<file path="src/rtl/lib_voq_input_buffer.sv">
// Per-input virtual output queue buffer: M circular FIFOs feeding an allocator
// request row and dequeuing the flit selected by that input's grant column.
module lib_voq_input_buffer #(
  parameter int unsigned M     = 4,
  parameter int unsigned DEPTH = 4,
  parameter int unsigned WIDTH = 32
) (
  input  logic                 clk,
  input  logic                 reset,
  input  logic                 ce,
  input  logic [WIDTH-1:0]     i_data,
  input  logic [$clog2(M)-1:0] i_dest,
  input  logic                 i_valid,
  output logic [0:M-1]         o_full,
  output logic                 o_overflow,
  output logic [0:M-1]         o_request,
  input  logic [0:M-1]         i_grant,
  output logic [WIDTH-1:0]     o_data,
  output logic                 o_valid,
  output logic [0:M-1]         o_dest,
  output logic                 o_error
);

  localparam int unsigned DW = $clog2(M);
  localparam int unsigned PW = $clog2(DEPTH);
  localparam int unsigned CW = PW + 1;

  logic [WIDTH-1:0] mem    [M][DEPTH];
  logic [PW-1:0]    wr_ptr [M];
  logic [PW-1:0]    rd_ptr [M];
  logic [CW-1:0]    count  [M];

  logic [DW-1:0] sel;
  logic          found;
  logic          multi;
  logic          dest_ok;
  logic          push_ok;
  logic          push_rej;
  logic          pop_ok;
  logic          err_ev;
  logic [0:M-1]  sel_onehot;

  // Status flags depend only on the occupancy counters.
  always_comb begin
    o_full    = '0;
    o_request = '0;
    for (int unsigned j = 0; j < M; j++) begin
      o_full[j]    = (count[j] == CW'(DEPTH));
      o_request[j] = (count[j] != '0);
    end
  end

  // Lowest-index grant wins; extra grant bits are a protocol error.
  always_comb begin
    sel        = '0;
    found      = 1'b0;
    sel_onehot = '0;
    for (int unsigned j = 0; j < M; j++) begin
      if (i_grant[j] && !found) begin
        sel   = DW'(j);
        found = 1'b1;
      end
    end
    sel_onehot[sel] = found;
    multi    = ($countones(i_grant) > 1);
    dest_ok  = (32'(i_dest) < 32'(M));
    push_ok  = ce && i_valid && dest_ok && !o_full[i_dest];
    push_rej = ce && i_valid && dest_ok && o_full[i_dest];
    pop_ok   = ce && found && (count[sel] != '0);
    err_ev   = ce && found && ((count[sel] == '0) || multi);
  end

  // Flit storage is intentionally left unreset.
  always_ff @(posedge clk) begin
    if (push_ok) begin
      mem[i_dest][wr_ptr[i_dest]] <= i_data;
    end
  end

  always_ff @(posedge clk) begin
    if (reset) begin
      for (int unsigned j = 0; j < M; j++) begin
        wr_ptr[j] <= '0;
        rd_ptr[j] <= '0;
        count[j]  <= '0;
      end
      o_valid    <= 1'b0;
      o_overflow <= 1'b0;
      o_error    <= 1'b0;
      o_data     <= '0;
      o_dest     <= '0;
    end else begin
      o_valid    <= pop_ok;
      o_overflow <= push_rej;
      o_error    <= err_ev;
      if (pop_ok) begin
        o_data <= mem[sel][rd_ptr[sel]];
        o_dest <= sel_onehot;
      end
      for (int unsigned j = 0; j < M; j++) begin
        if (push_ok && (i_dest == DW'(j))) begin
          wr_ptr[j] <= wr_ptr[j] + PW'(1);
        end
        if (pop_ok && (sel == DW'(j))) begin
          rd_ptr[j] <= rd_ptr[j] + PW'(1);
        end
        count[j] <= count[j] + CW'(push_ok && (i_dest == DW'(j)))
                             - CW'(pop_ok && (sel == DW'(j)));
      end
    end
  end

endmodule

</file>
<file path="config.mk">
export PLATFORM = ihp-sg13g2
export DESIGN_NAME = lib_voq_input_buffer
export DESIGN_NICKNAME = d
export VERILOG_FILES = /design/src/rtl/lib_voq_input_buffer.sv
export SDC_FILE = /design/constraint.sdc
export NUM_CORES = 1
export LEC_CHECK = 0
export BUFFER_PORTS_ARGS = -buffer_cell sg13g2_buf_2
export CAP_MARGIN = 20
export CORE_ASPECT_RATIO = 1.75
export CORE_MARGIN = 20
export CORE_UTILIZATION = 35
export DETAILED_ROUTE_END_ITERATION = 7
export PLACE_DENSITY = 0.63
export SKIP_CTS_REPAIR_TIMING = 1
export SYNTH_ARGS = -nofsm -noshare
export SYNTH_HDL_FRONTEND = slang
export SYNTH_SLANG_ARGS = --single-unit
</file>
<file path="constraint.sdc">
create_clock -name clk -period 3.75 [get_ports clk]
set_input_delay 0.75 -clock clk [delete_from_list [all_inputs] [get_ports clk]]
set_output_delay 0.75 -clock clk [all_outputs]
set_load 0.1 [all_outputs]
</file>
# After elaboration in Yosys (flattened, before gate mapping)
# Memory sizes are Yosys's and may differ from the RTL's.
# Cells that the tools add are included.
# totals
regBits	39
mem_bits_rw	540
input_bits	42
output_inout_bits	47
elab_cells	152
n_memories	4
# mem_list
name	words	word_bits	read_ports	rd_ports_with_merged_regs	write_ports	line	text
mem	4	128	1	0	1	28	logic [WIDTH-1:0] mem [M][DEPTH];
count	4	3	5	0	4	31	logic [CW-1:0] count [M];
rd_ptr	4	2	5	0	4	30	logic [PW-1:0] rd_ptr [M];
wr_ptr	4	2	5	0	4	29	logic [PW-1:0] wr_ptr [M];
# classes
add_sub_neg	19
order_cmp	7
n_eq_ne	10
n_mux	58
bitwise_logic	17
n_reduce_logical	32
# ops
cell	count
two-way mux 128 bit	1
two-way mux 32 bit	3
binary-select mux 32 bit (select 2 bit)	1
demux 32 bit (select 2 bit)	1
two-way mux 1 bit	36
two-way mux 2 bit	10
logical AND 1 bit	19
adder 2 x 1 -> 2 bit (second input constant)	8
nonzero test 3 bit	5
adder 3 x 1 -> 3 bit	4
== test 3 bit (second input constant)	4
greater-or-equal comparator 3 bit (second input constant)	4
two-way mux 3 bit	4
NOT 2 -> 3 bit	4
OR 1 bit	12
subtractor 3 x 1 -> 3 bit	4
== test 2 bit (second input constant)	4
< comparator 3 x 1 -> 1 bit (second input constant)	2
adder 1 x 1 -> 2 bit	2
AND 4 bit	1
== test 2 x 1 -> 1 bit (second input constant)	2
zero test 1 bit	4
zero test 2 bit	2
adder 2 x 2 -> 3 bit	1
other kinds (5)	5

# Logic depth before layout (Yosys ltp)
# Gate-level depths: netlist of run 1.
# An unclocked memory read counts as a cell.
# depth
ltp_word	18
depth_mapped	13
ltp_nobuf	7

# Worst setup path after synthesis of run 1
# No wires, ideal clock.
# synth_path
path_kind	input to register
start	input i_grant[1] in the netlist's numbering
end	register o_data[10]
setup_ps	122
arrival_time_ps	1908
required_time_ps	3628
slack_ps	1720
stages	12
path_buffers	5
cell_sequence	buf_8 nor3_2 or2_1 buf_8 a221oi_1 buf_4 buf_16 buf_8 mux2_1 nor2_1 or4_1 nand3_1
# synth_via
elab_chain_cells	13
word_cells_on_any_way	21
classes_between	9 x mux; 1 x bitwise; 8 x reduce/logical; 3 x memory
# synth_lines
item	line	text
start: declaration	17	input logic [0:M-1] i_grant,
logical AND 1 bit (*)	59	if (i_grant[j] && !found) begin
two-way mux 1 bit	59	
zero test 1 bit	59	
logical AND 1 bit	59	
two-way mux 1 bit	59	
zero test 1 bit	59	
logical AND 1 bit	59	
two-way mux 2 bit	59	
memory read (4 x 2 bit)	n/a	
NOT 2 -> 3 bit (implied by the code)	97	o_data <= mem[sel][rd_ptr[sel]];
binary-select mux 32 bit (select 2 bit)	97	
two-way mux 32 bit (implied by the code) (2 in a row)	97	
end signal: assignment	97	
end: declaration	18	output logic [WIDTH-1:0] o_data,
# Every way passes the cells marked *; elsewhere a longest branch is shown, timed or not. The select of a mux whose other input is x is not followed.
# A chain may end at the register's enable or synchronous reset.

# Worst setup path after layout of run 1
# layout_path
start	input i_dest[1]
end	memory mem[2][47] in the netlist's numbering
# layout_via
elab_chain_cells	8
word_cells_on_any_way	15
classes_between	2 x order compare; 7 x mux; 2 x bitwise; 3 x reduce/logical; 1 x memory
# layout_lines
item	line	text
start: declaration	12	input logic [$clog2(M)-1:0] i_dest,
parallel branches: the longest is 8 deep, another holds greater-or-equal comparator 3 bit	n/a	
end: declaration	28	
# Parallel ways; which one is timed is not known. The select of a mux whose other input is x is not followed.

==> metrics, run 1 <==
min-delay src o_dest[2]; Die Width 328 µm; post-route setup TNS 0 ns; Final Power 16200 µW; synthesized cell area 0.0510 mm²; Synth Warn # 1; DR pass1 iterations 5; IO Count 89; setup ws final 1.04 ns; TritonCTS clock tree built; pwr dens 273 mW/mm²; synthesis-stage register bit count 579; initial antenna violation count 0; mean number of vias per cell 5.78; slowest cell delay on critical path 0.51 ns; max-fanout violation count 1; HPWL after DPL 75.2 mm; GRT overflow 0; ANT nets after route 0; Die Y 545 µm; Via Count 17900; clock skew 0.0173 ns; critical path launch point type input port; worst-path cell chain buf_2, buf_1, nor2_1, nand3_1, nand3_1, nor2_2, nand2b_1, nor3_1, buf_4, buf_2, mux2_1; failing checks fanout limit; Taps Inserted 0; DR WL/cell 32.1 µm; Worst Path Arrival 2.92 ns; Netlist cell types 35; RSZ-0062 raised after global routing no; Slew @ Worst Pin 0.839 ns; GPL Wtd Cong 0.477; non-filler cells, final 3093; clock buffer depth 3; fin crit period 2.71 ns; GR Util All Layers 0.0728; Worst Path Max Fanout 8; global-route wire length before repair 147 mm; cell count after synthesis 2290; Worst-path clk slew 0.02 ns; max_cap viols 0; Setup Slack @ Placement 0.713 ns; Final Max Tran Viols 0; number of diodes 0; setup violators final 0; TritonCTS buffer count 90; Root Driver buf_16; Fin. Hold Viols 0; num rows 132; share of layout cells above drive strength 1 0.0786; Port Buf Inserts 88; Reg area 0.0284 mm²; fillcell total 8514; vias in the first global route 19100; Nets 3129; Internal 13500 µW; DRC Markers 0; power share of the combinational group 0.078; total core area 0.144 mm²; worst setup path start i_dest[1]; multi-input logic area 0.0192 mm²; fmax 369 MHz; Num Clock Sinks 579; Critical Path RT 3.96 ns; Seq/Total Area, Yosys 0.557; sequential power share 0.571; Slowest cell on crit path nor3_1; critical path type in2reg; Reg-to-Reg Start count[2][0]; Rel. slew slack 0.666; worst min path class reg2reg; Area Growth Syn to Fin 16.5%; status finished, violations left; maximum VDD drop 0.00476 V; H-tree Lvls 4; Die Area 0.179 mm²; Clock power frac 0.351; Final Core Density 0.413; LEAKAGE 5.62 µW; Net Switching 2760 µW; DRT iter0 DRCs 818; Worst-Skew Late Latency 0.34 ns; syn avg cell area 22.3 µm²; drt total wl 99.2 mm; CP Capture Type register; Initial Util 0.355; Sw Share 0.170; Final Cycle Share 0.722; dpl cells 2995; largest net degree at the start of global routing 17
==> sequential cells by signal, summed over array words and instances, names as in the netlist <==
name	cells
o_error	1
o_dest	4
mem	512
o_data	32
rd_ptr	8
wr_ptr	8
o_overflow	1
o_valid	1
count	12
==> cells in the final DEF, fill, tap and decap left out, types with 9 or more instances in the layout <==
cell type | netlist | routed
buf_1 | 107 | 237
o21ai_1 | 41 | 41
nor3_1 | 107 | 107
and2_1 | 9 | 9
or4_1 | 33 | 33
dfrbpq_1 | 579 | 579
tiehi | 1 | 579
nor2b_1 | 13 | 13
nor2_1 | 173 | 173
a21oi_1 | 11 | 11
nand4_1 | 39 | 39
buf_4 | 48 | 13
xnor2_1 | 20 | 20
buf_2 | 26 | 120
nand3_1 | 109 | 109
nand2_1 | 171 | 171
inv_1 | 14 | 14
mux2_1 | 676 | 676
buf_16 | 2 | 98
==> worst paths after layout <==
path,slack [ns],endpoint,depth (start not counted)
setup / recovery,1.04,mem[2][47],11
hold / removal,0.30,o_dest[2],2
setup reg to reg,1.46,mem[2][47],9
hold reg to reg,0.30,o_dest[2],2
==> cells by family (layout without fill, tap and decap cells) <==
family	Yosys count	after routing	share of synthesized area
buffers and inverters	261	486	0.0664
DFF	579	579	0.557
and+or+nand+nor	684	684	0.116
other	1	579	0.000142
muxes	677	677	0.241
AOI/OAI and AO/OA	65	65	0.0125
xor gates and xnor gates	23	23	0.00655
==> worst max-delay path, delay by kind of cell <==
kind / cells / cell delay (ns)
simple gates: 6 / 1.21
buf+inv: 4 / 0.77
mux: 1 / 0.19
==> cells in the mapped netlist, drive strengths merged <==
cell type  number  area share
mux2          676        0.24
nor2          175       0.025
a21o            7      0.0017
or4            33      0.0094
mux4            1     0.00075
xnor2          20      0.0057
o21ai          41      0.0073
nand2         171       0.024
and4            2     0.00057
a221oi          3     0.00085
and2            9      0.0016
nand4          39      0.0083
dfrbpq        579        0.56
nand2b          6      0.0011
a22oi           3     0.00064
or2             4     0.00071
a21oi          11      0.0020
nor4            4      0.0013
tiehi           1     0.00014
xor2            3     0.00085
inv            14      0.0015
or3             1     0.00025
buf           247       0.065
nand3b          4      0.0010
nand3         109       0.019
and3            3     0.00075
nor3          111       0.020
nor2b          13      0.0023
==> routing by layer <==
layer	up-vias	routed length, µm	global-route usage
Metal1	9441	-	-
Metal2	8184	55000	0.187
Metal3	257	42000	0.111
Metal4	0	2220	0.000968
Metal5	-	0	0
==> power by group through the flow <==
stage                     sequential (µW)  combinational (µW)  clock, µW
after CTS                            9270                1280       5750
after floorplan                      9360                 974          0
after global routing                 9310                1400       5980
after global placement               9330                1260          0
final                                9270                1270       5700
after detailed placement             9340                1270          0
==> cell type report <==
type	instances	share of cell area
multi-input combinational	1449	0.323
timing repair buffer	374	0.0521
inverter	14	0.00128
sequential	579	0.478
tie	579	0.0708
clock buffer	98	0.0749
==> metrics by stage <==
| stage | hold slack (ns) | area [µm²] |
|---|---|---|
| global placement | 0.287 | 54900 |
| global route | 0.315 | 59400 |
| detailed placement | 0.297 | 54900 |
| CTS | 0.304 | 59400 |
| floorplan | 0.298 | 55200 |
| finish | 0.301 | 59400 |
Note: power is estimated with default switching activity, not from simulation.
==> run 2, diff against run 1 <==
- clock period: 3.75 -> 2.6 ns (I/O delays scaled with it)
==> metrics, run 2 (same netlist as run 1, synthesis figures left out) <==
status finished, violations left; CP top delay family simple AND/OR/NAND/NOR gates; GR Util All Layers 0.0741; Fin. Hold Viols 0; critical path launch point type register; max_cap viols 0; Final Power 23500 µW; Final Max Tran Viols 0; critical path buffer and inverter count 2; number of diodes 0; GPL Wtd Cong 0.483; global-route wire length before repair 150 mm; CP Capture Type register; non-filler cells, final 3128; FF-to-FF End mem[3][8]; Via Count 18100; most frequent cells in the layout 676 x mux2_1, 579 x dfrbpq_1, 579 x tiehi, 241 x buf_1, 173 x nor2_1; Rel. slew slack 0.822; Worst-path clk slew 0.02 ns; Die Width 328 µm; HPWL after DPL 77.3 mm; DRT iter0 DRCs 829; dpl cells 3030; LEAKAGE 5.59 µW; maximum VDD drop 0.00569 V; Reg area 0.0284 mm²; slowest cell delay on critical path 0.30 ns; Worst-Skew Late Latency 0.34 ns; fillcell total 8514; Slowest cell on crit path buf_1; max reg flops 512; multi-input logic area 0.0192 mm²; num rows 132; Final Cycle Share 0.765; vias in the first global route 19200; Die Area 0.179 mm²; Num Clock Sinks 579; Port Buf Inserts 88; most frequent CP cell buf_1; setup slack, reg-to-reg 0.61 ns; setup violators final 0; worst-path cell chain nor2_1, nand3_1, nand2b_1, nor2_2, and2_1, nand4_1, buf_1, buf_1, mux2_1; Root Driver buf_16; total core area 0.144 mm²; DR WL/cell 32.4 µm; IO Count 89; Taps Inserted 0; DRC Markers 0; Initial Util 0.355; Reg-to-Reg Start count[1][0]; Worst Path Arrival 2.19 ns; post-route setup TNS 0 ns; commonest non-fill, non-tap cell in the layout mux2_1; mean number of vias per cell 5.79; min-delay src o_dest[1]; Worst Hold Path EP o_dest[1]; Nets 3164; Slew @ Worst Pin 0.447 ns; Die Y 545 µm; worst min path class reg2reg; clock skew 0.0151 ns; failing checks fanout limit; initial antenna violation count 0; critical path type reg2reg; ANT nets after route 0; share of layout cells above drive strength 1 0.0876; TritonCTS clock tree built; fmax 503 MHz; Worst Path Max Fanout 8; Area Growth Syn to Fin 17.6%; H-tree Lvls 4; TritonCTS buffer count 90; GRT overflow 0; clock buffer depth 3; pwr dens 392 mW/mm²; largest net degree at the start of global routing 17; max-fanout violation count 1; R2R depth 9; RSZ-0062 raised after global routing no; drt total wl 101 mm; hold depth 2; DR pass1 iterations 4; hold_ws 0.297 ns; Critical Path RT 2.80 ns; fin crit period 1.99 ns
run 2: cell type report:
class	instances	share of cell area
tie	579	0.0701
inverter	14	0.00127
clock buffer	98	0.0742
multi-input combinational	1449	0.321
sequential	579	0.473
timing repair buffer	409	0.0603
run 2: layer usage:
metal	track usage	routed length [µm]
Metal5	0	0
Metal2	0.192	56600
Metal3	0.111	42000
Metal4	0.00142	2640
run 2: through the flow:
| stage | setup WS [ns] | utilization | instance area, µm² |
|---|---|---|---|
| after floorplan | 0.800 | - | 55200 |
| after global placement | 0.237 | 0.386 | 55500 |
| after detailed placement | 0.236 | 0.386 | 55500 |
| after CTS | 0.522 | 0.417 | 59900 |
| after global routing | 0.352 | 0.417 | 59900 |
| final | 0.612 | 0.417 | 59900 |
run 2: report_power, final:
group	total [µW]	internal [µW]	switching [µW]
Clock	8210	5470	2740
Sequential	13400	13100	276
Combinational	1880	899	980
Total	23500	19500	3990
run 2: tightest hold or removal path: stages (launching register included):
cell,delay [ns]
dfrbpq_1,0.17
nand2_1,0.03
a21oi_1,0.05
run 2: worst max path at each step:
stage | from | endpoint | slack, ns | cells past startpoint
3_5_place_dp | i_grant[0] | o_data[8] | 0.24 | 11
3_3_place_gp | i_grant[0] | o_data[8] | 0.24 | 11
5_1_grt | count[1][0] | mem[3][8] | 0.35 | 9
4_1_cts | count[1][0] | mem[3][8] | 0.52 | 9
6_report | count[1][0] | mem[3][8] | 0.61 | 9
2_1_floorplan | i_grant[1] | o_data[10] | 0.80 | 12
==> run 3, diff against run 2 <==
- ABC_AREA: default -> 1
- clock period: 2.6 -> 2.05 ns (I/O delays scaled with it)
==> metrics, run 3 <==
Nets 4326; largest net degree at the start of global routing 17; max_cap viols 0; GPL Wtd Cong 0.518; Slowest cell on crit path nand3_1; Worst-path clk slew 0.02 ns; max-fanout violation count 1; synthesized cell area 0.0523 mm²; max reg flops 512; Synth Warn # 1; Num Clock Sinks 579; DRC Markers 0; cell count after synthesis 3296; num rows 134; Clock power frac 0.345; Area after DPL 0.0588 mm²; Synth area leaders dfrbpq_1 54%, nand2_1 10%, o21ai_1 9.1%; R2R depth 15; Taps Inserted 0; DR WL/cell 27.5 µm; Final Cycle Share 0.868; Final Power 30400 µW; Die Area 0.183 mm²; Worst Path Max Fanout 8; clock buffer depth 3; setup violators final 0; clock skew 0.0123 ns; critical path type in2reg; vias in the first global route 24000; global route hottest layer Metal2; sequential power share 0.557; total core area 0.148 mm²; Worst-Skew Late Latency 0.34 ns; GR Layer Usage Metal4 0.00136; synthesis-stage register bit count 579; top-count cell post-synth nand2_1; GRT overflow 0; power share of the combinational group 0.098; Net Switching 5830 µW; Sw Share 0.192; status finished, violations left; RSZ-0062 raised after global routing no; Primary FF master, synth dfrbpq_1; initial antenna violation count 1; FF-to-FF End mem[3][12]; CP Capture Type register; GR Util All Layers 0.0830; Die Y 551 µm; Port Buf Inserts 88; non-filler cells, final 4290; HPWL after DPL 92.9 mm; Area Growth Syn to Fin 21.0%; dpl cells 4192; Seq/Total Area, Yosys 0.542; min-delay src i_data[5]; TritonCTS buffer count 90; Worst Path Arrival 1.99 ns; number of diodes 0; drt total wl 118 mm; worst min path class in2reg; Fin. Hold Viols 0; Rel. slew slack 0.848; Setup Slack @ Placement -0.124 ns; setup slack, reg-to-reg 0.31 ns; hold depth 3; maximum VDD drop 0.0112 V; share of layout cells above drive strength 1 0.107; LEAKAGE 5.60 µW; most frequent cells in the layout 753 x nand2_1, 579 x dfrbpq_1, 579 x tiehi, 522 x o21ai_1, 359 x nand3_1; DR pass1 iterations 5; largest area contributor in the netlist dfrbpq_1; Metal3 Resource Use GR 0.110; IO Count 89; Reg-to-Reg Start count[2][1]; worst-path cell chain buf_2, nor2_1, o21ai_1, buf_1, inv_2, nand3_1, nand2_2, buf_8, buf_8, buf_8, buf_8, buf_1, nand2b_1, nand3_1, nand3_1, nand2_1, a21oi_1; hold_ws 0.254 ns; slowest cell delay on critical path 0.17 ns; Initial Util 0.354; global-route wire length before repair 175 mm; mean number of vias per cell 5.75; commonest non-fill, non-tap cell in the layout nand2_1; H-tree Lvls 4; Worst Hold Path EP mem[3][5]; failing checks fanout limit; Critical Path RT 2.26 ns; Yosys top cell area share 0.542; Root Driver buf_16; fmax 562 MHz; ANT nets after route 0; Netlist cell types 32; Die Width 332 µm; pwr dens 480 mW/mm²; Slew @ Worst Pin 0.381 ns; fin crit period 1.78 ns; commonest cells in the synthesized netlist 753 x nand2_1, 579 x dfrbpq_1, 522 x o21ai_1; setup ws final 0.272 ns; Final Max Tran Viols 0; syn avg cell area 15.9 µm²; Internal 24600 µW; Via Count 24700; Metal2 GRT Util 0.235; TritonCTS clock tree built; critical path launch point type input port; fin area 0.0633 mm²; most frequent CP cell buf_8; DRT iter0 DRCs 1384
run 3: layout make-up:
class                           count  area (µm²)
Inverter                          177        1020
Timing Repair Buffer              606        6230
Clock buffer                       98        4450
Multi-Input combinational cell   2251       19000
Sequential cell                   579       28400
Fill cell                        9120       84500
Tie cell                          579        4200
run 3: kinds of logic (layout without fill, tap and decap cells):
kind of cell / Yosys count / in the layout / share of synthesized area
AOI/OAI and AO/OA: 806 / 806 / 0.140
xor gates and xnor gates: 10 / 10 / 0.00278
buffers and inverters: 465 / 881 / 0.0943
DFF: 579 / 579 / 0.542
other: 1 / 579 / 0.000139
and+or+nand+nor: 1435 / 1435 / 0.220
run 3: per-layer routing:
| layer | wire length [µm] | part of all wire |
|---|---|---|
| Metal2 | 69600 | 0.59 |
| Metal3 | 43400 | 0.37 |
| Metal4 | 4840 | 0.041 |
| Metal5 | 13 | 0.00011 |
run 3: stage by stage:
stage	TNS, ns	util
finish	0	0.428
CTS	0	0.428
global placement	-0.0630	0.398
detailed placement	-1.38	0.398
global route	0	0.428
floorplan	0	-
run 3: worst max-delay path by stage:
stage / start / end / slack [ns] / cells after the start
after floorplan: count[0][0] / mem[1][55] / 0.21 / 13
after global placement: i_grant[3] / o_data[14] / -0.04 / 13
after detailed placement: i_dest[0] / mem[3][12] / -0.12 / 18
after CTS: count[2][1] / mem[3][9] / 0.18 / 15
after global routing: count[3][1] / mem[3][4] / 0.08 / 15
final: i_grant[0] / o_data[9] / 0.27 / 17
run 3: power groups by stage:
stage / sequential (µW) / combinational [µW] / clock [µW]
5_1_grt: 17000 / 3320 / 11000
2_1_floorplan: 17200 / 1860 / 0
3_5_place_dp: 17100 / 2960 / 0
6_report: 16900 / 2980 / 10500
3_3_place_gp: 17000 / 2920 / 0
4_1_cts: 16900 / 2980 / 10600
run 3: worst max-delay path: cells and delay by family:
family,cells,cell delay (ns)
buf+inv,8,0.76
simple gates,7,0.66
compound gates,2,0.15
